==> src/rtl/mem_req_arbiter_pkg.sv <==
// mem_req_arbiter_pkg: shared main-memory request types and arbiter defaults
package mem_req_arbiter_pkg;
  localparam int MEM_ARB_MAX_INFLIGHT = 4;
  localparam int MAIN_MEM_BLOCK_ADDR_W = 26;
  localparam int BLOCK_DATA_W = 64;
  typedef logic [MAIN_MEM_BLOCK_ADDR_W-1:0] main_mem_block_addr_t;
  typedef logic [BLOCK_DATA_W-1:0] block_data_t;
  typedef enum logic {READ = 1'b0, WRITE = 1'b1} req_type_t;
  typedef enum logic {ICACHE = 1'b0, DCACHE = 1'b1} cache_type_t;
endpackage

==> src/rtl/mem_req_arbiter_route_fifo.sv <==
// mem_req_arbiter_route_fifo: in-order source tags of outstanding reads
module mem_req_arbiter_route_fifo
  import mem_req_arbiter_pkg::*;
#(
  parameter int DEPTH = MEM_ARB_MAX_INFLIGHT
) (
  input  logic        clk,
  input  logic        rst_aH,
  input  logic        push_i,
  input  cache_type_t din_i,
  input  logic        pop_i,
  output cache_type_t head_o,
  output logic        full_o,
  output logic        empty_o
);
  localparam int PW = DEPTH > 1 ? $clog2(DEPTH) : 1;
  localparam int CW = $clog2(DEPTH + 1);
  logic [DEPTH-1:0] tags_q;
  logic [PW-1:0] wr_ptr_q, rd_ptr_q;
  logic [CW-1:0] count_q;
  logic push, pop;
  function automatic logic [PW-1:0] wrap_inc(input logic [PW-1:0] p);
    return p == PW'(DEPTH - 1) ? '0 : p + PW'(1);
  endfunction
  assign full_o = count_q == CW'(DEPTH);
  assign empty_o = count_q == '0;
  // when full, a same-cycle pop frees the slot the push overwrites
  assign push = push_i && (!full_o || pop_i);
  assign pop = pop_i && !empty_o;
  assign head_o = cache_type_t'(tags_q[rd_ptr_q]);
  always_ff @(posedge clk or posedge rst_aH)
    if (rst_aH) begin
      tags_q <= '0;
      wr_ptr_q <= '0;
      rd_ptr_q <= '0;
      count_q <= '0;
    end else begin
      if (push) begin
        tags_q[wr_ptr_q] <= din_i;
        wr_ptr_q <= wrap_inc(wr_ptr_q);
      end
      if (pop) rd_ptr_q <= wrap_inc(rd_ptr_q);
      count_q <= count_q + CW'(push) - CW'(pop);
    end
endmodule

==> src/rtl/mem_req_arbiter.sv <==
// mem_req_arbiter: round-robin I/D-cache miss arbiter with in-order response routing
module mem_req_arbiter
  import mem_req_arbiter_pkg::*;
#(
  parameter int MAX_INFLIGHT = MEM_ARB_MAX_INFLIGHT
) (
  input  logic                 clk,
  input  logic                 rst_aH,
  input  logic                 icache_req_valid,
  input  main_mem_block_addr_t icache_req_block_addr,
  output logic                 icache_req_ready,
  output logic                 icache_resp_valid,
  output block_data_t          icache_resp_block_data,
  input  logic                 dcache_req_valid,
  input  req_type_t            dcache_req_type,
  input  main_mem_block_addr_t dcache_req_block_addr,
  input  block_data_t          dcache_req_block_data,
  output logic                 dcache_req_ready,
  output logic                 dcache_resp_valid,
  output block_data_t          dcache_resp_block_data,
  output logic                 mem_req_valid,
  output req_type_t            mem_req_type,
  output main_mem_block_addr_t mem_req_block_addr,
  output block_data_t          mem_req_block_data,
  input  logic                 mem_resp_valid,
  input  block_data_t          mem_resp_block_data,
  output logic                 err_spurious_resp
);
  logic full, empty, i_elig, d_elig, i_win, d_win, grant, push, hit;
  cache_type_t head, push_tag, prio_q, prio_d;
  logic mem_req_valid_q, icache_resp_valid_q, dcache_resp_valid_q, err_q;
  req_type_t mem_req_type_q;
  main_mem_block_addr_t mem_req_addr_q;
  block_data_t mem_req_data_q, icache_resp_data_q, dcache_resp_data_q;
  always_comb begin
    i_elig = icache_req_valid && !full && !rst_aH;
    d_elig = dcache_req_valid && (dcache_req_type == WRITE || !full) && !rst_aH;
    i_win = i_elig && (!d_elig || prio_q == ICACHE);
    d_win = d_elig && !i_win;
    grant = i_win || d_win;
    push = i_win || (d_win && dcache_req_type == READ);
    push_tag = i_win ? ICACHE : DCACHE;
    prio_d = i_elig && d_elig ? (i_win ? DCACHE : ICACHE) : prio_q;
    hit = mem_resp_valid && !empty;
  end
  mem_req_arbiter_route_fifo #(.DEPTH(MAX_INFLIGHT)) u_route_fifo (
    .clk     (clk),
    .rst_aH  (rst_aH),
    .push_i  (push),
    .din_i   (push_tag),
    .pop_i   (mem_resp_valid),
    .head_o  (head),
    .full_o  (full),
    .empty_o (empty)
  );
  always_ff @(posedge clk or posedge rst_aH)
    if (rst_aH) begin
      prio_q <= ICACHE;
      mem_req_valid_q <= 1'b0;
      mem_req_type_q <= READ;
      mem_req_addr_q <= '0;
      mem_req_data_q <= '0;
      icache_resp_valid_q <= 1'b0;
      dcache_resp_valid_q <= 1'b0;
      icache_resp_data_q <= '0;
      dcache_resp_data_q <= '0;
      err_q <= 1'b0;
    end else begin
      prio_q <= prio_d;
      mem_req_valid_q <= grant;
      if (grant) begin
        mem_req_type_q <= i_win ? READ : dcache_req_type;
        mem_req_addr_q <= i_win ? icache_req_block_addr : dcache_req_block_addr;
        mem_req_data_q <= i_win ? '0 : dcache_req_block_data;
      end
      icache_resp_valid_q <= hit && head == ICACHE;
      dcache_resp_valid_q <= hit && head == DCACHE;
      if (hit && head == ICACHE) icache_resp_data_q <= mem_resp_block_data;
      if (hit && head == DCACHE) dcache_resp_data_q <= mem_resp_block_data;
      if (mem_resp_valid && empty) err_q <= 1'b1;
    end
  assign icache_req_ready = i_win;
  assign dcache_req_ready = d_win;
  assign icache_resp_valid = icache_resp_valid_q;
  assign icache_resp_block_data = icache_resp_data_q;
  assign dcache_resp_valid = dcache_resp_valid_q;
  assign dcache_resp_block_data = dcache_resp_data_q;
  assign mem_req_valid = mem_req_valid_q;
  assign mem_req_type = mem_req_type_q;
  assign mem_req_block_addr = mem_req_addr_q;
  assign mem_req_block_data = mem_req_data_q;
  assign err_spurious_resp = err_q;
endmodule
==> config.mk <==
export PLATFORM = asap7
export DESIGN_NAME = mem_req_arbiter
export DESIGN_NICKNAME = d
export VERILOG_FILES = /design/src/rtl/mem_req_arbiter_pkg.sv /design/src/rtl/mem_req_arbiter_route_fifo.sv /design/src/rtl/mem_req_arbiter.sv
export SDC_FILE = /design/constraint.sdc
export NUM_CORES = 1
export LEC_CHECK = 0
export ABC_AREA = 1
export BUFFER_PORTS_ARGS = -buffer_cell BUFx2_ASAP7_75t_R
export CAP_MARGIN = 20
export CORE_ASPECT_RATIO = 0.6
export CORE_UTILIZATION = 47
export CORNER = TC
export DETAILED_ROUTE_END_ITERATION = 8
export PLACE_DENSITY_LB_ADDON = 0.08
export SYNTH_ARGS = -nofsm -noshare
export SYNTH_HDL_FRONTEND = slang
export SYNTH_SLANG_ARGS = --single-unit
export TNS_END_PERCENT = 1
==> constraint.sdc <==
# times in ps, capacitances in fF
create_clock -name clk -period 625 [get_ports clk]
set_input_delay 62.5 -clock clk [delete_from_list [all_inputs] [get_ports clk]]
set_output_delay 62.5 -clock clk [all_outputs]
set_load 2 [all_outputs]
==> metrics.yaml, run 1 <==
logic_synthesis:
  synth_top_area_share_pct: 57.2
  ys_seq_elements: 235
  synth.largest_area_cell: "DFFASRHQNx1"
  synth.distinct_cells: 28
  synthCells: 1089
  syn_area_per_cell_um2: 0.143
  synth_area_leaders: "DFFASRHQNx1, AO21x1, INVx1"
  ys.warnings.count: 1
  ys.flop_type: "DFFASRHQNx1"
  ys_seq_area_share_pct: 57.2
  synth.cell_area_um2: 156
  async_flop_share_pct: 100
grt:
  grt_overflow: 0
  grt_pass1_vias: 10981
  grt_max_degree: 122
  grt.total_usage_pct: 11.2
  grt_pass1_wl_um: 5920
sta:
  relSlewSlack_pct: 14.4
  clock_skew_ps: 6.97
  worst_pin_slew_ps: 274
  grt_setup_unrepaired: "false"
  period_share_pct: 84.1
  setup_viol: 0
  slew_viol_final: 0
  tns_ps: 0
  period_needed_ps: 525
  hold_violations: 0
  timing.hold.ws_ps: 4.21
  max_freq_mhz: 1900
worst_setup_path:
  reg2reg_from: "u_route_fifo.count_q[1]"
  arrival_ps: 463
  crit_path_start_kind: "flop"
  critical_path.endpoint: "dcache_req_ready"
  rr_worst_depth: 7
  crit_start: "u_route_fifo.count_q[1]"
  crit_path_end_kind: "output pin"
  r2r-end: "mem_req_block_data[43]"
  critPathMaxFanout: 121
  rrSetupSlack_ps: 103
  crit_required_ps: 563
  critPathKind: "reg2out"
route:
  dr.pass1.iters: 4
  drt_iter0_drc: 277
  avgRoutedWirePerCell_um: 2.14
  viasPerCell: 6.55
  wirelength_um: 3960
  num_vias: 12089
  antenna_left: 0
  drc: 0
power_and_ir_drop:
  ir_drop_v: 0.00380
  p_leak_nw: 129
  pwr_density_cell_nw_per_um2: 10400
cells_and_area:
  mostFrequentLayoutCells: "BUFx2, INVx1, DFFASRHQNx1, TIEHIx1, AO21x1"
  layout_commonest_cell: "BUFx2"
  diodes: 0
  multi_input_comb_area_um2: 49.2
  drive_gt1_share_pct: 33.0
  finalNetCount: 1924
  area_growth_pct: 30.4
  num-fill-cells: 1819
  regArea_um2: 89.1
  final_cells: 1846
clock_tree:
  cts_resized: 0
  hold_buffers: 5
  postCtsSetupBuffers: 0
  cts-root-buf: "BUFx8"
  cts_tree: "done"
  h-tree-depth: 1
  clock-sinks: 235
  clkTransAtPathRegs_ps: 20
  cts_max_path_buffers: 3
  cts_buffers: 14
  clock_latency_ps: 82
floorplan:
  core_um2: 323
  dieHeight_um: 16.1
  rows: 51
  dieWidth_um: 25.5
  start_util_pct: 48.3
  ios: 411
  die_area_um2: 411
placed_design:
  portBuffers: 410
  dp_hpwl_um: 2830
  gp_congestion: 0.587
  dp.cells: 1777
run_status:
  status: "completed"
min_path:
  hold_path_class: "in2reg"
flow_run:
  drv_cap: 0
power by group:
group	internal [mW]	switching [mW]
Sequential	0.695	0.0925
Combinational	0.446	0.552
Clock	0.174	0.152
kinds of logic after synthesis:
kind of cell	count (synthesis)	synth area share, %
AO/OA/AOI/OAI	263	16.6
adder cells (fa/ha/maj)	1	0.131
AND/OR/NAND/NOR	247	14.2
buffers and inverters	335	11.2
other	1	0.0281
XOR/XNOR	7	0.721
flip-flops	235	57.2
metal layers:
| metal | vias up | global-route usage, % | wire length (um) | part of all wire, % |
|---|---|---|---|---|
| M1 | 4445 | - | - | - |
| M4 | 324 | 5.52 | 531 | 13 |
| M7 | - | 0 | 0 | 0 |
| M2 | 6416 | 24.7 | 1350 | 34 |
| M6 | 2 | 0 | 0 | 0 |
| M3 | 900 | 20.7 | 1770 | 45 |
| M5 | 2 | 4.95 | 305 | 7.7 |
how the worst min path moves through the flow:
stage | startpoint | to | slack (ps) | cells past startpoint
after floorplan | u_route_fifo.tags_q[3] | u_route_fifo.tags_q[3] | 54 | 1
after global placement | u_route_fifo.tags_q[3] | u_route_fifo.tags_q[3] | 58 | 1
after detailed placement | u_route_fifo.tags_q[3] | u_route_fifo.tags_q[3] | 58 | 1
after CTS | mem_resp_block_data[31] | dcache_resp_block_data[31] | 0.05 | 2
after global routing | mem_resp_block_data[60] | dcache_resp_block_data[60] | 0.2 | 2
final | mem_resp_block_data[10] | dcache_resp_block_data[10] | 4 | 2
worst max-delay path, stage by stage, from the launching register on:
cell and delay [ps]:
DFFASRHQNx1 88, NAND2x2 28, OAI21x1 21, NOR2x2 57, OAI21x1 34, BUFx6f 60, AND2x2 49, BUFx2 23
Yosys cell counts (5+ instances only):
| cell type | instances |
|---|---|
| INVx1 | 261 |
| DFFASRHQNx1 | 235 |
| AO21x1 | 161 |
| AND3x1 | 129 |
| NOR2x1 | 102 |
| BUFx2 | 52 |
| AO21x2 | 38 |
| OA21x2 | 28 |
| AO221x1 | 26 |
| BUFx3 | 12 |
| XOR2x2 | 6 |
| NAND2x1 | 5 |
| OAI21x1 | 5 |
stage by stage:
stage                     power (mW)  utilization [%]  instance area [um^2]  setup WS, ps
after floorplan                 1.51                -                   166        0.0208
after global placement          1.79             60.2                   194           123
after detailed placement        1.79             60.2                   194           125
after CTS                       2.12             62.0                   200           102
after global routing            2.19             62.9                   203          79.8
final                           2.11             62.9                   203          99.6
area by class of cell:
class	count	area share, %
flip-flops and latches	235	43.9
inverters	266	5.79
tie cells	235	5.06
clock buffers	22	2.58
repair buffers	467	16.9
well taps	102	1.46
multi-input cells	518	24.2
clock inverters	1	0.0503
registers in the layout, summed over array words and instances, names as in the netlist, 2 cells and up:
name / count
dcache_resp_block_data: 64
icache_resp_block_data: 64
u_route_fifo.count_q: 3
u_route_fifo.tags_q: 4
u_route_fifo.rd_ptr_q: 2
u_route_fifo.wr_ptr_q: 2
mem_req_block_addr: 26
mem_req_block_data: 64
Note: power is estimated with default switching activity, not from simulation.
==> inputs of run 2 (changes only) <==
Settings changed: CORE_UTILIZATION 47 to 52.
Clock period 625 ps to 540 ps, I/O delays scaled along.
==> run 2 against run 1 <==
  * The flow now finishes with violations (slew limit)
  * Clock power increased by 7.4%
  * Total power increased by 15%
  * Non-clock buffer count increased by 21
  * Design area increased by 0.65%
  * Wire length decreased by 0.38%
  * Sequential power increased by 16%
  * Final cell count increased by 0.81%
  * Global-route usage increased by 1.1 points
  * Register-to-register slack got worse by 50 ps
  * Critical path type unchanged
  * Largest cell class unchanged
==> metrics.yaml, run 2 (synthesis gave the netlist of run 1 again) <==
route:
  wl_m3_um: 1770  # +0.23%
  drt-m2-wl_um: 1330  # -1.6%
  dr.pass1.iters: 4  # unchanged
  num_vias: 12340  # +2.1%
  drt_iter0_drc: 407  # +47%
  wl_m4_um: 576  # +8.5%
  viasPerCell: 6.63  # +1.3%
  antenna_left: 0  # unchanged
  wirelength_um: 3940  # -0.38%
  avgRoutedWirePerCell_um: 2.12  # -1.2%
  drc: 0  # unchanged
clock_tree:
  cts_resized: 0  # unchanged
  cts_max_path_buffers: 3  # unchanged
  clock_latency_ps: 80  # about the same
  cts_tree: "done"
  clkTransAtPathRegs_ps: 18  # -2 ps
  cts-root-buf: "BUFx8"
  postCtsSetupBuffers: 0  # unchanged
  h-tree-depth: 1  # unchanged
  cts_buffers: 13  # -1
  clock-sinks: 235  # unchanged
grt:
  grt_overflow: 0  # unchanged
  grt_max_degree: 191  # +57%
  grt.total_usage_pct: 12.3  # +1.1 points
  grt_pass1_vias: 11272  # +2.7%
  grt_pass1_wl_um: 6020  # +1.6%
placed_design:
  dp_hpwl_um: 2790  # -1.6%
  placed_cell_area_um2: 194  # unchanged
  gp_congestion: 0.576  # -1.8%
  portBuffers: 410  # unchanged
  dp.cells: 1773  # -0.23%
  dp_slack_ps: 59.1  # -66.2 ps
run_status:
  violations: "slew limit"
  status: "finished with violations"
worst_setup_path:
  arrival_ps: 479  # +16 ps
  crit_path_end_kind: "output pin"
  worst-path-buf-inv: 2  # unchanged
  cpMostUsedCell: "OAI21x1"
  crit_path_start_kind: "flop"
  max_stage_delay_ps: 87  # about the same
  critPathSlowestCell: "DFFASRHQNx1"
  critPathKind: "reg2out"
  crit_chain: "NAND2x2 -> OAI21x1 -> NOR2x2 -> OAI21x1 -> BUFx6f -> AND2x2 -> BUFx2"
  cp_top_family: "simple AND/OR/NAND/NOR gates"
  critPathMaxFanout: 121  # unchanged
  crit_required_ps: 486  # -77 ps
floorplan:
  ios: 411  # unchanged
  die_area_um2: 375  # -8.7%
  start_util_pct: 52.8  # +4.5 points
  core_um2: 295  # -8.6%
  rows: 49  # -3.9%
  dieWidth_um: 24.3  # -4.5%
  dieHeight_um: 15.4  # -4.3%
cells_and_area:
  area_growth_pct: 31.2
  finalNetCount: 1944  # +1.0%
  final_cells: 1861  # +0.81%
  mostFrequentLayoutCells: "BUFx2, INVx1, DFFASRHQNx1, TIEHIx1, AO21x1"
  drive_gt1_share_pct: 33.7  # +0.72 points
  diodes: 0  # unchanged
  num-fill-cells: 1605  # -12%
  layout_commonest_cell: "BUFx2"
  stdcell_area_um2: 204  # +0.65%
power_and_ir_drop:
  p_leak_nw: 130  # +1.1%
  ir_drop_v: 0.00512  # +35%
  pwr_density_cell_nw_per_um2: 11900  # +14%
  power_mw: 2.43  # +15%
sta:
  clock_skew_ps: 6.98  # +0.0118 ps
  setup_slack_ps: 7.44  # -92.2 ps
  grt_setup_unrepaired: "false"
  setup_viol: 0  # unchanged
  slew_viol_final: 53  # +53
  period_needed_ps: 533
  hold_violations: 0  # unchanged
  tns_ps: 0  # unchanged
  relSlewSlack_pct: -22.1  # -36 points
  period_share_pct: 98.6
  max_freq_mhz: 1880
  worst_pin_slew_ps: 391  # +117 ps
flow_run:
  drv_cap: 0  # unchanged
min_path:
  hold_path_class: "in2reg"
-- run 2: cell types whose count changed in the layout (fill, tap and decap cells not counted), sizes merged --
cell | previous run | this run
INV | 267 | 268
BUF | 489 | 507
-- run 2: area by class of cell --
cell class / instances / area, um^2 / share of cell area (%)
inverters: 266 / 11.8 / 5.76
flip-flops and latches: 235 / 89.1 / 43.6
clock buffers: 19 / 4.61 / 2.25
well taps: 98 / 2.86 / 1.40
multi-input cells: 518 / 49.2 / 24.1
clock inverters: 2 / 0.160 / 0.0785
tie cells: 235 / 10.3 / 5.03
repair buffers: 488 / 36.4 / 17.8
-- run 2: final timing paths --
kind,startpoint,endpoint,slack (ps),depth (start not counted)
setup / recovery,u_route_fifo.count_q[1],dcache_req_ready,7,7
hold / removal,dcache_req_block_data[5],mem_req_block_data[5],6,3
setup reg to reg,u_route_fifo.count_q[1],u_route_fifo.count_q[2],53,10
hold reg to reg,u_route_fifo.tags_q[3],u_route_fifo.tags_q[3],59,1
max in group asynchronous,rst_aH,icache_resp_block_data[39],309,5
min in group asynchronous,rst_aH,icache_resp_block_data[5],12,3
-- run 2: worst register-to-register path, stage by stage, from the launching register on --
cell and delay [ps]:
DFFASRHQNx1 87, NAND2x2 30, OAI21x1 22, NOR2x2 55
NOR2x2 69, AOI21x1 73, INVx2 26, NOR2x1 19
FAx1 22, XOR2x2 35, XOR2x2 32
-- run 2: report_power, final --
group / switching (mW) / internal [mW] / total, mW
sequential: 0.108 / 0.804 / 0.912
combinational: 0.643 / 0.520 / 1.16
clock: 0.172 / 0.178 / 0.350
total: 0.923 / 1.50 / 2.43
-- run 2: through the flow --
step	util (%)	hold slack [ps]
CTS	69.1	3.45
detailed placement	65.9	59.0
global placement	65.9	57.6
global route	69.3	1.29
finish	69.3	6.35
floorplan	-	53.8
-- run 2: per-layer routing --
metal  vias to the layer above  part of all wire [%]  global-route usage, %
M1                        4484                     -                      -
M2                        6452                    34                   29.5
M3                        1100                    45                   22.5
M4                         300                    15                   5.00
M5                           2                   6.7                   4.54
M6                           2                     0                      0
M7                           -                     0                      0
-- run 2: what timing repair did --
action,in CTS,in global routing
endpoints found under the setup margin,0,0
hold buffers,66,0
endpoints found under the hold margin,102,0
==> inputs of run 3 (changes only) <==
Settings changed: ABC_AREA 1 to not set.
==> run 3 against run 2 <==
  * The run now ends clean
  * Area after synthesis up 3.0%
  * Utilization down 1.5 points
  * Clock skew down 0.54 ps
  * Critical path type unchanged
  * Critical endpoint unchanged
  * Largest power group unchanged
==> metrics.yaml, run 3 <==
sta:
  grt_setup_unrepaired: "false"
  period_needed_ps: 466  # -66.9 ps
  slew_viol_final: 0  # -100%
  max_freq_mhz: 2150  # +14%
  setup_viol: 0  # unchanged
  period_share_pct: 86.2  # -12 points
  timing.hold.ws_ps: 4.43  # -1.92 ps
  worst_pin_slew_ps: 178  # -213 ps
  clock_skew_ps: 6.44  # -0.542 ps
  tns_ps: 0  # unchanged
  hold_violations: 0  # unchanged
  relSlewSlack_pct: 44.5  # +67 points
  setup_slack_ps: 74.3  # +66.9 ps
clock_tree:
  cts-root-buf: "BUFx8"
  cts_max_path_buffers: 3  # unchanged
  cts_tree: "done"
  cts_buffers: 13  # unchanged
  h-tree-depth: 1  # unchanged
  cts_resized: 0  # unchanged
  clock_latency_ps: 80  # about the same
  clock-sinks: 235  # unchanged
  clkTransAtPathRegs_ps: 19  # about the same
logic_synthesis:
  ys_seq_area_share_pct: 55.5  # -1.7 points
  synth.largest_area_cell: "DFFASRHQNx1"
  synth.distinct_cells: 27  # -3.6%
  synth.cell_area_um2: 160  # +3.0%
  ys_top_cells_by_count: "INVx1, DFFASRHQNx1, OA21x2"
  syn_area_per_cell_um2: 0.148  # +3.4%
  ys.warnings.count: 1  # unchanged
  synthCells: 1085  # -0.37%
  ys_seq_elements: 235  # unchanged
  ys.flop_type: "DFFASRHQNx1"
  yosysMostFrequentCell: "INVx1"
  synth_area_leaders: "DFFASRHQNx1, OA21x2, OR2x2"
  async_flop_share_pct: 100  # unchanged
  synth_top_area_share_pct: 55.5  # -1.7 points
worst_setup_path:
  critPathMaxFanout: 79  # -35%
  rrSetupSlack_ps: 130  # +77 ps
  reg2reg_from: "u_route_fifo.count_q[1]"
  rr_worst_depth: 7  # -3
  crit_path_start_kind: "flop"
  crit_path_end_kind: "output pin"
  r2r-end: "mem_req_block_addr[10]"
  crit_required_ps: 486  # about the same
  arrival_ps: 412  # -67 ps
  critPathKind: "reg2out"
route:
  drc: 0  # unchanged
  wirelength_um: 3860  # -2.1%
  wl_m4_um: 506  # -12%
  dr.pass1.iters: 4  # unchanged
  avgRoutedWirePerCell_um: 2.08  # -1.7%
  drt_iter0_drc: 297  # -27%
  wl_m3_um: 1690  # -4.3%
  num_vias: 12048  # -2.4%
  antenna_left: 0  # unchanged
  viasPerCell: 6.50  # -1.9%
  drt-m2-wl_um: 1360  # +2.0%
cells_and_area:
  area_growth_pct: 29.0
  stdcell_area_um2: 207  # +1.2%
  diodes: 0  # unchanged
  finalNetCount: 1935  # -0.46%
  mostFrequentLayoutCells: "BUFx2, INVx1, DFFASRHQNx1, TIEHIx1, OA21x2"
  num-fill-cells: 1665  # +3.7%
  utilization_pct: 67.7  # -1.5 points
  drive_gt1_share_pct: 52.7  # +19 points
  layout_commonest_cell: "BUFx2"
  final_cells: 1853  # -0.43%
floorplan:
  dieHeight_um: 15.6  # +1.3%
  start_util_pct: 52.5  # -0.28 points
  core_um2: 305  # +3.5%
  rows: 50  # +2.0%
  dieWidth_um: 24.7  # +1.4%
  ios: 411  # unchanged
  die_area_um2: 385  # +2.7%
power_and_ir_drop:
  ir_drop_v: 0.00365  # -29%
  p_leak_nw: 145  # +11%
  pwr_density_cell_nw_per_um2: 12200  # +2.6%
  power_mw: 2.52  # +3.9%
run_status:
  status: "completed"
flow_run:
  drv_cap: 0  # unchanged
grt:
  grt_pass1_vias: 10910  # -3.2%
  grt_pass1_wl_um: 5780  # -4.0%
  grt_max_degree: 188  # -1.6%
  grt_overflow: 0  # unchanged
  grt.total_usage_pct: 11.7  # -0.67 points
placed_design:
  gp_congestion: 0.571  # -0.90%
  placed_cell_area_um2: 198  # +1.8%
  portBuffers: 410  # unchanged
  dp_slack_ps: 154  # +94.5 ps
  dp_hpwl_um: 2750  # -1.2%
  dp.cells: 1778  # +0.28%
min_path:
  hold_path_class: "in2async"
-- run 3: changes by cell type after synthesis, moves of 35 or more --
| cell | previous run | this run |
|---|---|---|
| OR2x2 | 0 | 129 |
| AND2x2 | 3 | 63 |
| BUFx2 | 52 | 17 |
| AO21x2 | 38 | 0 |
| AO21x1 | 161 | 3 |
| OA21x2 | 28 | 193 |
| AND3x1 | 129 | 1 |
-- run 3: final cells by class --
class | instances | area [um^2] | area share (%)
Clock buffer | 18 | 4.46 | 2.16
Clock inverter | 2 | 0.175 | 0.0846
Inverter | 239 | 10.6 | 5.10
Multi-Input combinational cell | 550 | 54.1 | 26.1
Sequential cell | 235 | 89.1 | 43.1
Tap cell | 100 | 2.92 | 1.41
Tie cell | 235 | 10.3 | 4.97
Timing Repair Buffer | 474 | 35.3 | 17.1
-- run 3: cells by family (layout without fill, tap and decap cells) --
family	after synthesis	count (layout)	synth area share, %
compound gates	235	235	16.0
xor+xnor	8	8	0.800
fa+ha+maj	1	1	0.127
buf+inv	299	733	10.7
flops	235	235	55.5
other cells	1	235	0.0273
simple gates	306	306	16.8
-- run 3: worst max-delay path: stages (launching register included) --
cell and delay [ps]:
DFFASRHQNx1 84, NAND2x1 38, OA211x2 41, OR2x6 61
AND2x4 50, BUFx2 34
-- run 3: worst max-delay path by stage --
stage                            startpoint                       to  slack, ps  cells past startpoint
floorplan                            rst_aH  u_route_fifo.count_q[2]         58                      7
global placement                     rst_aH         dcache_req_ready        153                      6
detailed placement                   rst_aH         dcache_req_ready        154                      6
CTS                 u_route_fifo.count_q[1]         dcache_req_ready         81                      5
global route        u_route_fifo.count_q[2]         dcache_req_ready         65                      5
finish              u_route_fifo.count_q[1]         dcache_req_ready         74                      5
-- run 3: per-layer routing --
| metal | GRT usage (%) | up-vias | part of all wire, % |
|---|---|---|---|
| M7 | 0 | - | 0 |
| M6 | 0 | 0 | 0 |
| M5 | 4.99 | 0 | 7.8 |
| M4 | 4.34 | 296 | 13 |
| M3 | 21.2 | 1019 | 44 |
| M2 | 27.6 | 6373 | 35 |
| M1 | - | 4360 | - |
-- run 3: timing repair --
| action | CTS | global route |
|---|---|---|
| hold endpoints to repair | 73 | 15 |
| endpoints found under the setup margin | 0 | 0 |
| setup buffers | 0 | 0 |
| hold buffers | 38 | 16 |
-- run 3: report_power, final --
group / internal (mW) / switching (mW) / total, mW
registers: 0.832 / 0.110 / 0.943
logic: 0.625 / 0.607 / 1.23
clock network: 0.174 / 0.171 / 0.345
